<file path="src/rtl/alu_seq.sv">
// alu_seq: sequences requests to an external ALU; the divide-wait timeout is built only with ALU_TIMEOUT_EN
module alu_seq #(
    parameter int N              = 32,
    parameter int ALU_OP_COUNT   = 4,
    parameter int FLAGS_COUNT    = 5,
    parameter int TIMEOUT_CYCLES = 64
) (
    input  logic                    CLK,
    input  logic                    rst,
    input  logic                    req_valid,
    output logic                    req_ready,
    input  logic [ALU_OP_COUNT-1:0] req_op,
    input  logic [N-1:0]            req_a,
    input  logic [N-1:0]            req_b,
    input  logic                    req_uns,
    output logic                    rsp_valid,
    input  logic                    rsp_ready,
    output logic [N-1:0]            rsp_result,
    output logic [N-1:0]            rsp_high,
    output logic [FLAGS_COUNT-1:0]  rsp_flags,
    output logic                    rsp_err,
    output logic [N-1:0]            alu_a,
    output logic [N-1:0]            alu_b,
    output logic [ALU_OP_COUNT-1:0] alu_opcode,
    output logic                    alu_uns,
    output logic                    alu_start,
    input  logic [N-1:0]            alu_result,
    input  logic [N-1:0]            alu_high,
    input  logic [FLAGS_COUNT-1:0]  alu_flags,
    input  logic                    alu_finished
);
    typedef enum logic [2:0] {IDLE, ISSUE, CAPTURE, DSTART, DWAIT, RESP} state_t;
    localparam logic [ALU_OP_COUNT-1:0] OP_ADD = ALU_OP_COUNT'(1);
    localparam logic [ALU_OP_COUNT-1:0] OP_MUL = ALU_OP_COUNT'(3);
    localparam logic [ALU_OP_COUNT-1:0] OP_DIV = ALU_OP_COUNT'(4);
    localparam logic [ALU_OP_COUNT-1:0] OP_NEG = ALU_OP_COUNT'(11);
    state_t                  state, next;
    logic [ALU_OP_COUNT-1:0] op_q;
    logic [N-1:0]            a_q, b_q, res_q, high_q;
    logic [FLAGS_COUNT-1:0]  flags_q;
    logic                    uns_q, err_q, first_q;
    logic                    legal, accept, done, tmo;
    assign legal  = (req_op >= OP_ADD) && (req_op <= OP_NEG);
    assign accept = (state == IDLE) && req_valid;
    // the first DWAIT cycle may still see a finished flag left over from an earlier operation
    assign done   = (state == DWAIT) && !first_q && alu_finished;
`ifdef ALU_TIMEOUT_EN
    localparam int CW = $clog2(TIMEOUT_CYCLES + 1);
    localparam logic [CW-1:0] TMAX = CW'(TIMEOUT_CYCLES - 1);
    logic [CW-1:0] cnt;
    assign tmo = (state == DWAIT) && !done && (cnt == TMAX);
    // counts cycles spent in DWAIT, cleared everywhere else
    always_ff @(posedge CLK or posedge rst) begin
        if (rst) cnt <= '0;
        else     cnt <= (state == DWAIT) ? cnt + 1'b1 : '0;
    end
`else
    assign tmo = 1'b0;
`endif
    // state register
    always_ff @(posedge CLK or posedge rst) begin
        if (rst) state <= IDLE;
        else     state <= next;
    end
    // next-state logic
    always_comb begin
        next = state;
        case (state)
            IDLE:    next = !req_valid ? IDLE : !legal ? RESP : (req_op == OP_DIV) ? DSTART : ISSUE;
            ISSUE:   next = CAPTURE;
            CAPTURE: next = RESP;
            DSTART:  next = DWAIT;
            DWAIT:   next = (done || tmo) ? RESP : DWAIT;
            RESP:    next = rsp_ready ? IDLE : RESP;
            default: next = IDLE;
        endcase
    end
    // outputs decoded from state; the ALU sees the opcode only while an operation is in flight
    always_comb begin
        req_ready  = (state == IDLE) && !rst;
        rsp_valid  = (state == RESP);
        alu_start  = (state == DSTART);
        alu_opcode = (state == ISSUE || state == CAPTURE || state == DSTART || state == DWAIT) ? op_q : '0;
    end
    assign alu_a      = a_q;
    assign alu_b      = b_q;
    assign alu_uns    = uns_q;
    assign rsp_result = res_q;
    assign rsp_high   = high_q;
    assign rsp_flags  = flags_q;
    assign rsp_err    = err_q;
    // request registers and captured response; accept clears the response so errors report zeros
    always_ff @(posedge CLK or posedge rst) begin
        if (rst) begin
            op_q    <= '0;
            a_q     <= '0;
            b_q     <= '0;
            uns_q   <= 1'b0;
            res_q   <= '0;
            high_q  <= '0;
            flags_q <= '0;
            err_q   <= 1'b0;
            first_q <= 1'b0;
        end else begin
            if (accept) begin
                op_q    <= req_op;
                a_q     <= req_a;
                b_q     <= req_b;
                uns_q   <= req_uns;
                res_q   <= '0;
                high_q  <= '0;
                flags_q <= '0;
                err_q   <= !legal;
            end
            if (state == CAPTURE) begin
                res_q   <= alu_result;
                high_q  <= (op_q == OP_MUL) ? alu_high : '0;
                flags_q <= alu_flags;
            end
            if (done) begin
                res_q   <= alu_result;
                high_q  <= alu_high;
                flags_q <= alu_flags;
            end
            if (tmo) err_q <= 1'b1;
            first_q <= (state == DSTART);
        end
    end
endmodule

</file>
<file path="config.mk">
export PLATFORM = asap7
export DESIGN_NAME = alu_seq
export DESIGN_NICKNAME = d
export VERILOG_FILES = /design/src/rtl/alu_seq.sv
export SDC_FILE = /design/constraint.sdc
export NUM_CORES = 1
export LEC_CHECK = 0
export ABC_CLOCK_PERIOD_IN_PS = 390
export BUFFER_PORTS_ARGS = -buffer_cell BUFx2_ASAP7_75t_R
export CAP_MARGIN = 5
export CORE_ASPECT_RATIO = 0.7
export CORE_MARGIN = 1.2
export CORE_UTILIZATION = 46
export CORNER = BC
export DETAILED_ROUTE_END_ITERATION = 10
export PLACE_DENSITY_LB_ADDON = 0.25
export SYNTH_ARGS = -nofsm -noshare
export SYNTH_HDL_FRONTEND = slang
export SYNTH_SLANG_ARGS = --single-unit
</file>
<file path="constraint.sdc">
# times in ps, capacitances in fF
create_clock -name CLK -period 390 [get_ports CLK]
set_input_delay 19.5 -clock CLK [delete_from_list [all_inputs] [get_ports CLK]]
set_output_delay 19.5 -clock CLK [all_outputs]
set_load 0.5 [all_outputs]
</file>
==> metrics.txt, run 1 <==
fin crit period=305 ps; RR Endpoint=rsp_high[17]; flops & latches, synth=143; sequential cell area=54.2 µm²; Starting Density=0.475; die area=279 µm²; Die H=14.3 µm; Die X=19.5 µm; CTS buffer count=17; TritonCTS clock tree=built; main combinational cell family by area after synthesis=compound AO/OA/AOI/OAI gates; Fillers=882; placed cell areas=120 µm²; Max Cap Violations=0; worst path arrival time=362 ps; reg-to-reg setup timing slack=85 ps; Pins Over Slew Limit=0; GPL Wtd Cong=0.552; post-synth cell types=28; Synth Cell Area=93.7 µm²; Num Clock Sinks=143; Floorplan Core Area=197 µm²; drt initial violations=251; clock tree root driver cell=BUFx4; Worst-Margin Slew=260 ps; WL per Instance=1.91 µm; Max clock buf depth=2; clock slew at reported path FFs=12 ps; largest net degree at the start of global routing=108; worst skew pair latency=62 ps; Finished Cell Area=152 µm²; Max Clk Rate=3280 MHz; Multi-input gate area=28.1 µm²; # rows=43; # IOs=285; commonest non-fill, non-tap cell in the layout=BUFx2; Hold Crit Class=in -> async; part of the Yosys area used for sequential elements=0.578; routed vias/inst=6.08; critical register-to-register path startpoint=state[2]; M4 WL=425 µm; fraction of synthesized cell area taken by the top area cell type=0.578; Syn Inst Count=639; Total GRT Usage=0.116; number of buffers added on ports=284; RSZ-0062 raised after global routing=false; layout cell share with drive strength beyond 1=0.584; area leader, netlist=DFFASRHQNx1; startpoint class of the critical path=register; DRC errors left=0; post-synthesis xor/xnor area fraction=0.00171; Crit path required time=447 ps; Worst setup EP type=register; simple-gate share of the synthesized area=0.129; Worst slew margin=0.189; setup violators final=0; first-pass GRT wire length=4160 µm; vias in the first global route=7909; Final Hold Viols=2; Detailed Routing Iterations Pass 1=4; synth top area cells=DFFASRHQNx1 58%, INVx1 8.4%, OA21x2 7.6%, OR2x2 6.3%, OAI21x1 4.6%; Detail Route M3 WL=1370 µm; Area Growth Syn to Fin=62.3%; hpwl dp=1660 µm; setup TNS=0 ps; status=complete, but fails checks; Peak supply drop=7.53 mV; syn_area_per_cell=0.147 µm²; most frequent cells in the layout=643 x BUFx2, 180 x INVx1, 143 x DFFASRHQNx1, 143 x TIEHIx1, 70 x OA21x2; postcts setup bufs=0; GRT overflow=0; Final Skew=3.43 ps; post-CTS resize count=0; final WL=2880 µm; Worst Reg-to-Reg Cells=6; wl on M2=941 µm; diode count=0; failing checks=negative hold slack; Leakage=0.0757 µW; Synth warnings=1; PwrDens=19700 mW/mm²; htree depth=4; DRT antenna net count=0; critical path type=reg -> reg; crit path max fanout=40; Final Cycle Share=0.782; vias=9150; area share of fa/ha/maj cells after synthesis=0; nets@finish=1549; hold slack=-2.99 ps; post-synthesis compound-gate area fraction=0.169
where the power goes:
group / switching (µW) / internal [µW]
Sequential: 110 / 906
Clock: 250 / 296
Combinational: 659 / 776
Total: 1020 / 1980
kinds of logic (layout without fill, tap and decap cells):
kind of cell    Yosys count  in the layout
simple gates            126            126
other cells               1            143
flops                   143            143
buf+inv                 223            861
xor+xnor                  1              1
compound gates          145            145
layout make-up:
class,instances,share of cell area
clock buffer,20,0.0253
clock inverter,12,0.0120
inverter,182,0.0526
multi-input combinational,272,0.185
sequential,143,0.356
tap,86,0.0165
tie,143,0.0411
timing repair buffer,647,0.311
metrics by stage:
| stage | util | hold slack (ps) | setup slack [ps] | std cells | total power [µW] |
|---|---|---|---|---|---|
| 6_report | 0.770 | -2.99 | 84.9 | 1505 | 3000 |
| 5_1_grt | 0.770 | 0.314 | 79.5 | 1505 | 3090 |
| 4_1_cts | 0.723 | -20.1 | 101 | 1378 | 2940 |
| 3_5_place_dp | 0.609 | 32.5 | 109 | 1115 | 2270 |
| 3_3_place_gp | 0.609 | 32.4 | 114 | 1115 | 2260 |
| 2_1_floorplan | - | 20.1 | 2.66 | 781 | 1900 |
synthesized netlist by cell type, drive strengths merged:
cell,number
NOR2,6
OAI21,37
BUF,41
AND4,1
AND5,1
NAND2,3
OA21,70
AND3,5
OR4,40
INV,182
AO32,33
OR2,67
TIEHI,1
XNOR2,1
DFFASRHQN,143
AO221,1
OA211,1
AND2,3
AO21,3
critical path, cell delays in order, from the launching register on:
cell         delay, ps
DFFASRHQNx1         62
INVx2               15
AND5x2              64
NOR2x2              58
BUFx6f              37
AO32x1              29
BUFx2               15
timing repair:
item                                    in CTS  in global routing
hold buffers                               231                127
endpoints found under the setup margin       0                  0
hold endpoints to repair                   200                103
worst max path at each step:
stage / from / end / slack [ps] / cells after the start
detailed placement: state[2] / rsp_result[18] / 109 / 5
global route: state[2] / rsp_high[17] / 79 / 6
finish: state[2] / rsp_high[17] / 85 / 6
floorplan: rst / req_ready / 3 / 2
global placement: state[2] / rsp_result[19] / 114 / 5
CTS: state[2] / rsp_high[18] / 101 / 6
state kept, by name, indices dropped and copies added (netlist names):
| name | count |
|---|---|
| alu_a | 32 |
| alu_b | 32 |
| rsp_high | 32 |
| rsp_result | 32 |
| rsp_flags | 5 |
| op_q | 4 |
| state | 3 |
| alu_uns | 1 |
| first_q | 1 |
| rsp_err | 1 |
routing by layer:
layer | up-vias | share of wire | global-route usage
M1 | 3399 | - | -
M5 | 0 | 0.052 | 0.0409
M6 | 0 | 0 | 0
M3 | 870 | 0.47 | 0.217
M2 | 4713 | 0.33 | 0.262
M4 | 168 | 0.15 | 0.0568
M7 | - | 0 | 0
(Power assumes the default switching activity.)
==> run 2, diff against run 1 <==
--- a/config.mk
+++ b/config.mk
@@ -5,12 +5,13 @@
 export SDC_FILE = /design/constraint.sdc
 export NUM_CORES = 1
 export LEC_CHECK = 0
-export ABC_CLOCK_PERIOD_IN_PS = 390
+export ABC_AREA = 1
+export ABC_CLOCK_PERIOD_IN_PS = 298
 export BUFFER_PORTS_ARGS = -buffer_cell BUFx2_ASAP7_75t_R
 export CAP_MARGIN = 5
 export CORE_ASPECT_RATIO = 0.7
 export CORE_MARGIN = 1.2
-export CORE_UTILIZATION = 46
+export CORE_UTILIZATION = 50
 export CORNER = BC
 export DETAILED_ROUTE_END_ITERATION = 10
 export PLACE_DENSITY_LB_ADDON = 0.25
==> constraint.sdc (replaced) <==
# times in ps, capacitances in fF
create_clock -name CLK -period 298 [get_ports CLK]
set_input_delay 14.9 -clock CLK [delete_from_list [all_inputs] [get_ports CLK]]
set_output_delay 14.9 -clock CLK [all_outputs]
set_load 0.5 [all_outputs]
==> run 2 against run 1 <==
  * The flow now finishes without violations
  * Sequential cell count unchanged
  * Worst setup slack got worse by 66 ps
  * Register-to-register slack got worse by 66 ps
  * Final cell count up 7.8%
  * Fmax increased by 9.3%
  * Combinational power is 61% higher
  * Clock-buffer cell count is the same
  * Area after synthesis grew 4.3%
  * Global-route usage increased by 0.26 points
  * Via count is 8.7% higher
  * Synthesized cell count fell by 1.3%
==> metrics.txt, run 2 <==
hpwl dp=1700 µm (was 1660 µm); Max clock buf depth=2 (unchanged); routed vias/inst=6.13 (was 6.08); post-route insts no fill=1622 (was 1505); startpoint class of the critical path=register (unchanged); worst skew pair latency=62 ps (about the same); WL per Instance=2.07 µm (was 1.91 µm); Final Cycle Share=0.937 (was 0.782); CP max-delay cell=DFFASRHQNx1 (was AND5x2); vias=9945 (was 9150); reg-to-reg setup timing slack=19 ps (was 85 ps); clock tree root driver cell=BUFx4 (unchanged); post-synth cell types=22 (was 28); Final Hold Viols=0 (was 2); Max Cap Violations=0 (unchanged); crit path max fanout=84 (was 40); PwrDens=27000 mW/mm² (was 19700 mW/mm²); Synth warnings=1 (unchanged); most frequent cells in the layout=760 x BUFx2, 143 x DFFASRHQNx1, 143 x TIEHIx1, 140 x INVx1, 104 x OAI21x1 (was 643 x BUFx2, 180 x INVx1, 143 x DFFASRHQNx1, 143 x TIEHIx1, 70 x OA21x2); layout cell share with drive strength beyond 1=0.595 (was 0.584); Leakage=0.0882 µW (was 0.0757 µW); Worst setup EP type=register (unchanged); # IOs=285 (unchanged); nets@finish=1668 (was 1549); setup violators final=0 (unchanged); DRC errors left=0 (unchanged); DRT antenna net count=0 (unchanged); Pint=2750 µW (was 1980 µW); fraction of synthesized cell area taken by the top area cell type=0.554 (was 0.578); cts-stage hold buffer count=233 (was 231); Detailed Routing Iterations Pass 1=4 (unchanged); combinational cell fraction of total power=0.519 (was 0.479); post-CTS resize count=0 (unchanged); syn_area_per_cell=0.155 µm² (was 0.147 µm²); htree depth=4 (unchanged); drt initial violations=268 (was 251); vias in the first global route=7885 (was 7909); GRT overflow=0 (unchanged); Pins Over Slew Limit=0 (unchanged); Peak supply drop=19.0 mV (was 7.53 mV); Num Clock Sinks=143 (unchanged); largest net degree at the start of global routing=85 (was 108); TritonCTS clock tree=built (unchanged); Die H=14.1 µm (was 14.3 µm); commonest non-fill, non-tap cell in the layout=BUFx2 (unchanged); Starting Density=0.518 (was 0.475); die area=270 µm² (was 279 µm²); number of buffers added on ports=284 (unchanged); Psw=1680 µW (was 1020 µW); Hold Crit Class=in -> reg (was in -> async); final WL=3360 µm (was 2880 µm); wl on M2=960 µm (was 941 µm); crit-path most repeated cell=INVx2; Final Skew=3.45 ps (was 3.43 ps); most numerous cell in the Yosys netlist=DFFASRHQNx1 (was INVx1); first-pass GRT wire length=4040 µm (was 4160 µm); clock power share=0.152 (was 0.182); status=finished, final reports clean (was complete, but fails checks); CTS buffer count=17 (unchanged); critical path type=reg -> reg (unchanged); Syn Inst Count=631 (was 639); part of the Yosys area used for sequential elements=0.554 (was 0.578); Die X=19.1 µm (was 19.5 µm); Worst path max stage delay=59 ps (was 64 ps); Fillers=589 (was 882); Synth Cell Area=97.8 µm² (was 93.7 µm²); Max Clk Rate=3580 MHz (was 3280 MHz); setup TNS=0 ps (unchanged); Detail Route M3 WL=1710 µm (was 1370 µm); postcts setup bufs=0 (unchanged); Primary FF master, synth=DFFASRHQNx1 (unchanged); Total GRT Usage=0.119 (was 0.116); Floorplan Core Area=189 µm² (was 197 µm²); area leader, netlist=DFFASRHQNx1 (unchanged); critical path, cell by cell=NAND2x2 -> INVx2 -> NAND3x2 -> BUFx6f -> INVx2 -> OAI21x1 -> NAND2x1 (was INVx2 -> AND5x2 -> NOR2x2 -> BUFx6f -> AO32x1 -> BUFx2); diode count=0 (unchanged); M4 WL=521 µm (was 425 µm); Multi-input gate area=33.8 µm² (was 28.1 µm²); ys async rst share=1.00 (unchanged); # rows=42 (was 43); Area Growth Syn to Fin=67.9% (was 62.3%); Worst-Margin Slew=225 ps (was 260 ps); worst path arrival time=327 ps (was 362 ps); fin crit period=279 ps (was 305 ps); synth top area cells=DFFASRHQNx1 55%, OAI21x1 12%, NAND2x1 7.2%, OA21x2 7.1%, INVx1 6.3% (was DFFASRHQNx1 58%, INVx1 8.4%, OA21x2 7.6%, OR2x2 6.3%, OAI21x1 4.6%); RSZ-0062 raised after global routing=false (unchanged); Sequential Power Share=0.329 (was 0.339); sequential cell area=54.2 µm² (unchanged); clock slew at reported path FFs=14 ps (was 12 ps); Crit path required time=346 ps (was 447 ps); dpl cells=1117 (was 1115); Sw Share=0.379 (was 0.340); flops & latches, synth=143 (unchanged); GPL Wtd Cong=0.539 (was 0.552); Worst slew margin=0.297 (was 0.189); top cells by count, synth=143 x DFFASRHQNx1, 141 x INVx1, 104 x OAI21x1 (was 181 x INVx1, 143 x DFFASRHQNx1, 70 x OA21x2)
[run 2: changes by cell type in the layout (fill, tap and decap cells not counted), moves of 5 or more]
cell / previous run / this run
OR4x1: 40 / 0
AO32x1: 33 / 0
INVx1: 180 / 140
OR2x2: 67 / 0
BUFx2: 643 / 760
OAI21x1: 37 / 104
BUFx6f: 2 / 7
NAND2x2: 1 / 34
NAND2x1: 2 / 80
[run 2: per-stage QoR]
step	total power [µW]	hold WS (ps)	setup slack, ps	instance area (µm²)	util
after floorplan	2660	12.9	83.7	104	-
after global placement	3120	25.8	72.5	125	0.663
after detailed placement	3140	26.0	69.6	125	0.663
after CTS	4040	-34.8	44.6	147	0.778
after global routing	4540	-0.427	31.2	164	0.871
final	4430	0.529	18.9	164	0.871
[run 2: metal layers]
| metal | vias up | GRT usage |
|---|---|---|
| M4 | 176 | 0.0732 |
| M7 | - | 0 |
| M6 | 0 | 0 |
| M3 | 1061 | 0.225 |
| M2 | 5155 | 0.243 |
| M1 | 3551 | - |
| M5 | 2 | 0.0485 |
[run 2: cell families after synthesis]
| group | count (synthesis) | synth area share |
|---|---|---|
| simple gates | 134 | 0.147 |
| buf+inv | 178 | 0.0992 |
| other cells | 1 | 0.000447 |
| xor+xnor | 1 | 0.00164 |
| flops | 143 | 0.554 |
| compound gates | 174 | 0.198 |
[run 2: cell type report]
type | instances | share of cell area
timing repair buffer | 766 | 0.343
sequential | 143 | 0.330
multi-input combinational | 309 | 0.206
inverter | 145 | 0.0393
tie | 143 | 0.0381
clock buffer | 20 | 0.0218
tap | 84 | 0.0149
clock inverter | 12 | 0.00639
[run 2: worst max-delay path, delay by kind of cell (launching register included)]
family | cells | cell delay [ps]
buffers and inverters | 3 | 79
flip-flops | 1 | 59
AND/OR/NAND/NOR | 3 | 42
AO/OA/AOI/OAI | 1 | 21
[run 2: power by group through the flow]
stage | Combinational [µW] | Sequential (µW) | Clock, µW
2_1_floorplan | 1240 | 1410 | 0
3_3_place_gp | 1670 | 1440 | 0
3_5_place_dp | 1690 | 1450 | 0
4_1_cts | 1940 | 1440 | 665
5_1_grt | 2380 | 1470 | 696
6_report | 2300 | 1460 | 674
[run 2: final timing paths]
check	startpoint	endpoint	cells past startpoint
min	req_b[16]	alu_b[16]	5
max reg2reg	state[1]	state[2]	7
min in group asynchronous	rst	alu_a[20]	6
min reg2reg	rsp_result[27]	rsp_result[27]	1
max	state[1]	state[2]	7
max in group asynchronous	rst	rsp_high[20]	6
==> run 3, diff against run 2 <==
--- a/config.mk
+++ b/config.mk
@@ -14,6 +14,7 @@
 export CORE_UTILIZATION = 50
 export CORNER = BC
 export DETAILED_ROUTE_END_ITERATION = 10
+export GPL_TIMING_DRIVEN = 0
 export PLACE_DENSITY_LB_ADDON = 0.25
 export SYNTH_ARGS = -nofsm -noshare
 export SYNTH_HDL_FRONTEND = slang
==> run 3 against run 2 <==
  * Global-route usage grew 0.24 points
  * Utilization grew 2.1 points
  * Sequential cell count is the same
  * Sequential power about the same
  * Clock power hardly changed
  * Fmax grew 24%
  * Critical path depth increased by 2
  * Power increased by 2.1%
  * Non-clock buffer count grew 43
  * Critical endpoint is now rsp_result[18]
  * Worst hold slack better by 0.84 ps
==> metrics.txt, run 3 (synthesis results as in run 2) <==
Max Clk Rate=4430 MHz (was 3580 MHz); PwrDens=26900 mW/mm² (was 27000 mW/mm²); hpwl dp=1800 µm (was 1700 µm); Final Skew=3.90 ps (was 3.45 ps); Worst setup EP type=register (unchanged); TritonCTS clock tree=built (unchanged); setup violators final=0 (unchanged); worst path arrival time=283 ps (was 327 ps); layout cell share with drive strength beyond 1=0.606 (was 0.595); nets@finish=1711 (was 1668); # rows=42 (unchanged); startpoint class of the critical path=register (unchanged); Worst slew margin=0.694 (was 0.297); WHS Path Cells=5 (unchanged); WL per Instance=2.14 µm (was 2.07 µm); wl on M2=984 µm (was 960 µm); most frequent cells in the layout=791 x BUFx2, 143 x DFFASRHQNx1, 143 x TIEHIx1, 140 x INVx1, 104 x OAI21x1 (was 760 x BUFx2, 143 x DFFASRHQNx1, 143 x TIEHIx1, 140 x INVx1, 104 x OAI21x1); number of buffers added on ports=284 (unchanged); setup ws final=72.5 ps (was 18.9 ps); drt initial violations=153 (was 268); Max clock buf depth=2 (unchanged); first-pass GRT wire length=4150 µm (was 4040 µm); postcts setup bufs=0 (unchanged); Fillers=529 (was 589); post-route insts no fill=1665 (was 1622); Crit path required time=356 ps (was 346 ps); fin crit period=226 ps (was 279 ps); crit path max fanout=10 (was 84); CTS buffer count=17 (unchanged); clock slew at reported path FFs=13 ps (was 14 ps); pre-CTS setup slack=102 ps (was 69.6 ps); vias in the first global route=8050 (was 7885); # IOs=285 (unchanged); critical path type=reg -> reg (unchanged); Area Growth Syn to Fin=72.0% (was 67.9%); Worst-Margin Slew=97.8 ps (was 225 ps); clock tree root driver cell=BUFx4 (unchanged); commonest non-fill, non-tap cell in the layout=BUFx2 (unchanged); Peak supply drop=15.7 mV (was 19.0 mV); Worst Reg-to-Reg Cells=9 (was 7); Final Cycle Share=0.757 (was 0.937); GPL Wtd Cong=0.542 (was 0.539); die area=270 µm² (unchanged); vias=10300 (was 9945); Max Cap Violations=0 (unchanged); M4 WL=570 µm (was 521 µm); setup TNS=0 ps (unchanged); DRT antenna net count=0 (unchanged); largest net degree at the start of global routing=61 (was 85); htree depth=4 (unchanged); Detail Route M3 WL=1810 µm (was 1710 µm); DRC errors left=0 (unchanged); Pins Over Slew Limit=0 (unchanged); routed vias/inst=6.20 (was 6.13); Die X=19.1 µm (unchanged); Total GRT Usage=0.121 (was 0.119); dpl cells=1143 (was 1117); Starting Density=0.518 (unchanged); RSZ-0062 raised after global routing=false (unchanged); Floorplan Core Area=189 µm² (unchanged); Leakage=0.0917 µW (was 0.0882 µW); Detailed Routing Iterations Pass 1=4 (unchanged); cts-stage hold buffer count=237 (was 233); Num Clock Sinks=143 (unchanged); post-CTS resize count=0 (unchanged); final WL=3560 µm (was 3360 µm); GRT overflow=0 (unchanged); Hold Crit Class=in -> reg (unchanged); Final Hold Viols=0 (unchanged); worst skew pair latency=62 ps (about the same); Die H=14.1 µm (unchanged); diode count=0 (unchanged); status=finished, final reports clean (unchanged)
## run 3: cell count changes in the layout (fill, tap and decap cells not counted), moves of 2 or more
cell,delta
BUFx2,+31
BUFx3,+13
BUFx6f,-6
BUFx12f,+3
BUFx16f,+2
## run 3: layout make-up
| cell class | instances | area [µm²] | share of cell area |
|---|---|---|---|
| clock buffers | 20 | 3.59 | 0.0213 |
| well taps | 84 | 2.45 | 0.0146 |
| multi-input cells | 309 | 33.8 | 0.201 |
| repair buffers | 776 | 57.1 | 0.339 |
| inverters | 145 | 6.46 | 0.0384 |
| clock inverters | 12 | 1.04 | 0.00616 |
| plain buffers | 33 | 3.27 | 0.0194 |
| flip-flops and latches | 143 | 54.2 | 0.322 |
| tie cells | 143 | 6.25 | 0.0372 |
## run 3: final timing paths
check	from	endpoint	slack, ps
hold reg to reg	rsp_result[26]	rsp_result[26]	38
hold / removal	req_b[22]	alu_b[22]	1
min in group asynchronous	rst	rsp_result[14]	12
max in group asynchronous	rst	rsp_flags[3]	240
setup / recovery	state[1]	rsp_result[18]	72
setup reg to reg	state[1]	rsp_result[18]	72
## run 3: power breakdown
| part | internal [µW] | total, µW | switching (µW) | leakage [µW] |
|---|---|---|---|---|
| registers | 1170 | 1450 | 283 | 0.0165 |
| logic | 1280 | 2400 | 1120 | 0.0711 |
| clock network | 353 | 671 | 318 | 0.00410 |
| total | 2800 | 4520 | 1720 | 0.0917 |
## run 3: metal layers
layer	track usage	share of wire	up-vias
M6	0	0	0
M5	0.0463	0.056	2
M3	0.232	0.51	1110
M2	0.255	0.28	5356
M7	0	0	-
M1	-	-	3636
M4	0.0679	0.16	216
## run 3: worst max-delay path, stage by stage, from the launching register on
cell	delay (ps)
DFFASRHQNx1	58
NAND2x2	23
NOR2x2	14
NAND2x2	17
NAND2x2	26
BUFx12f	27
NAND2x2	10
BUFx2	15
OAI21x1	7
BUFx2	15
## run 3: per-stage QoR
| step | cell area, µm² | hold slack, ps | util | total power (µW) |
|---|---|---|---|---|
| floorplan | 104 | 12.9 | - | 2660 |
| global placement | 127 | 25.9 | 0.674 | 3210 |
| detailed placement | 128 | 26.1 | 0.678 | 3230 |
| CTS | 150 | -34.7 | 0.794 | 4150 |
| global route | 168 | -0.0150 | 0.892 | 4650 |
| finish | 168 | 1.37 | 0.892 | 4520 |
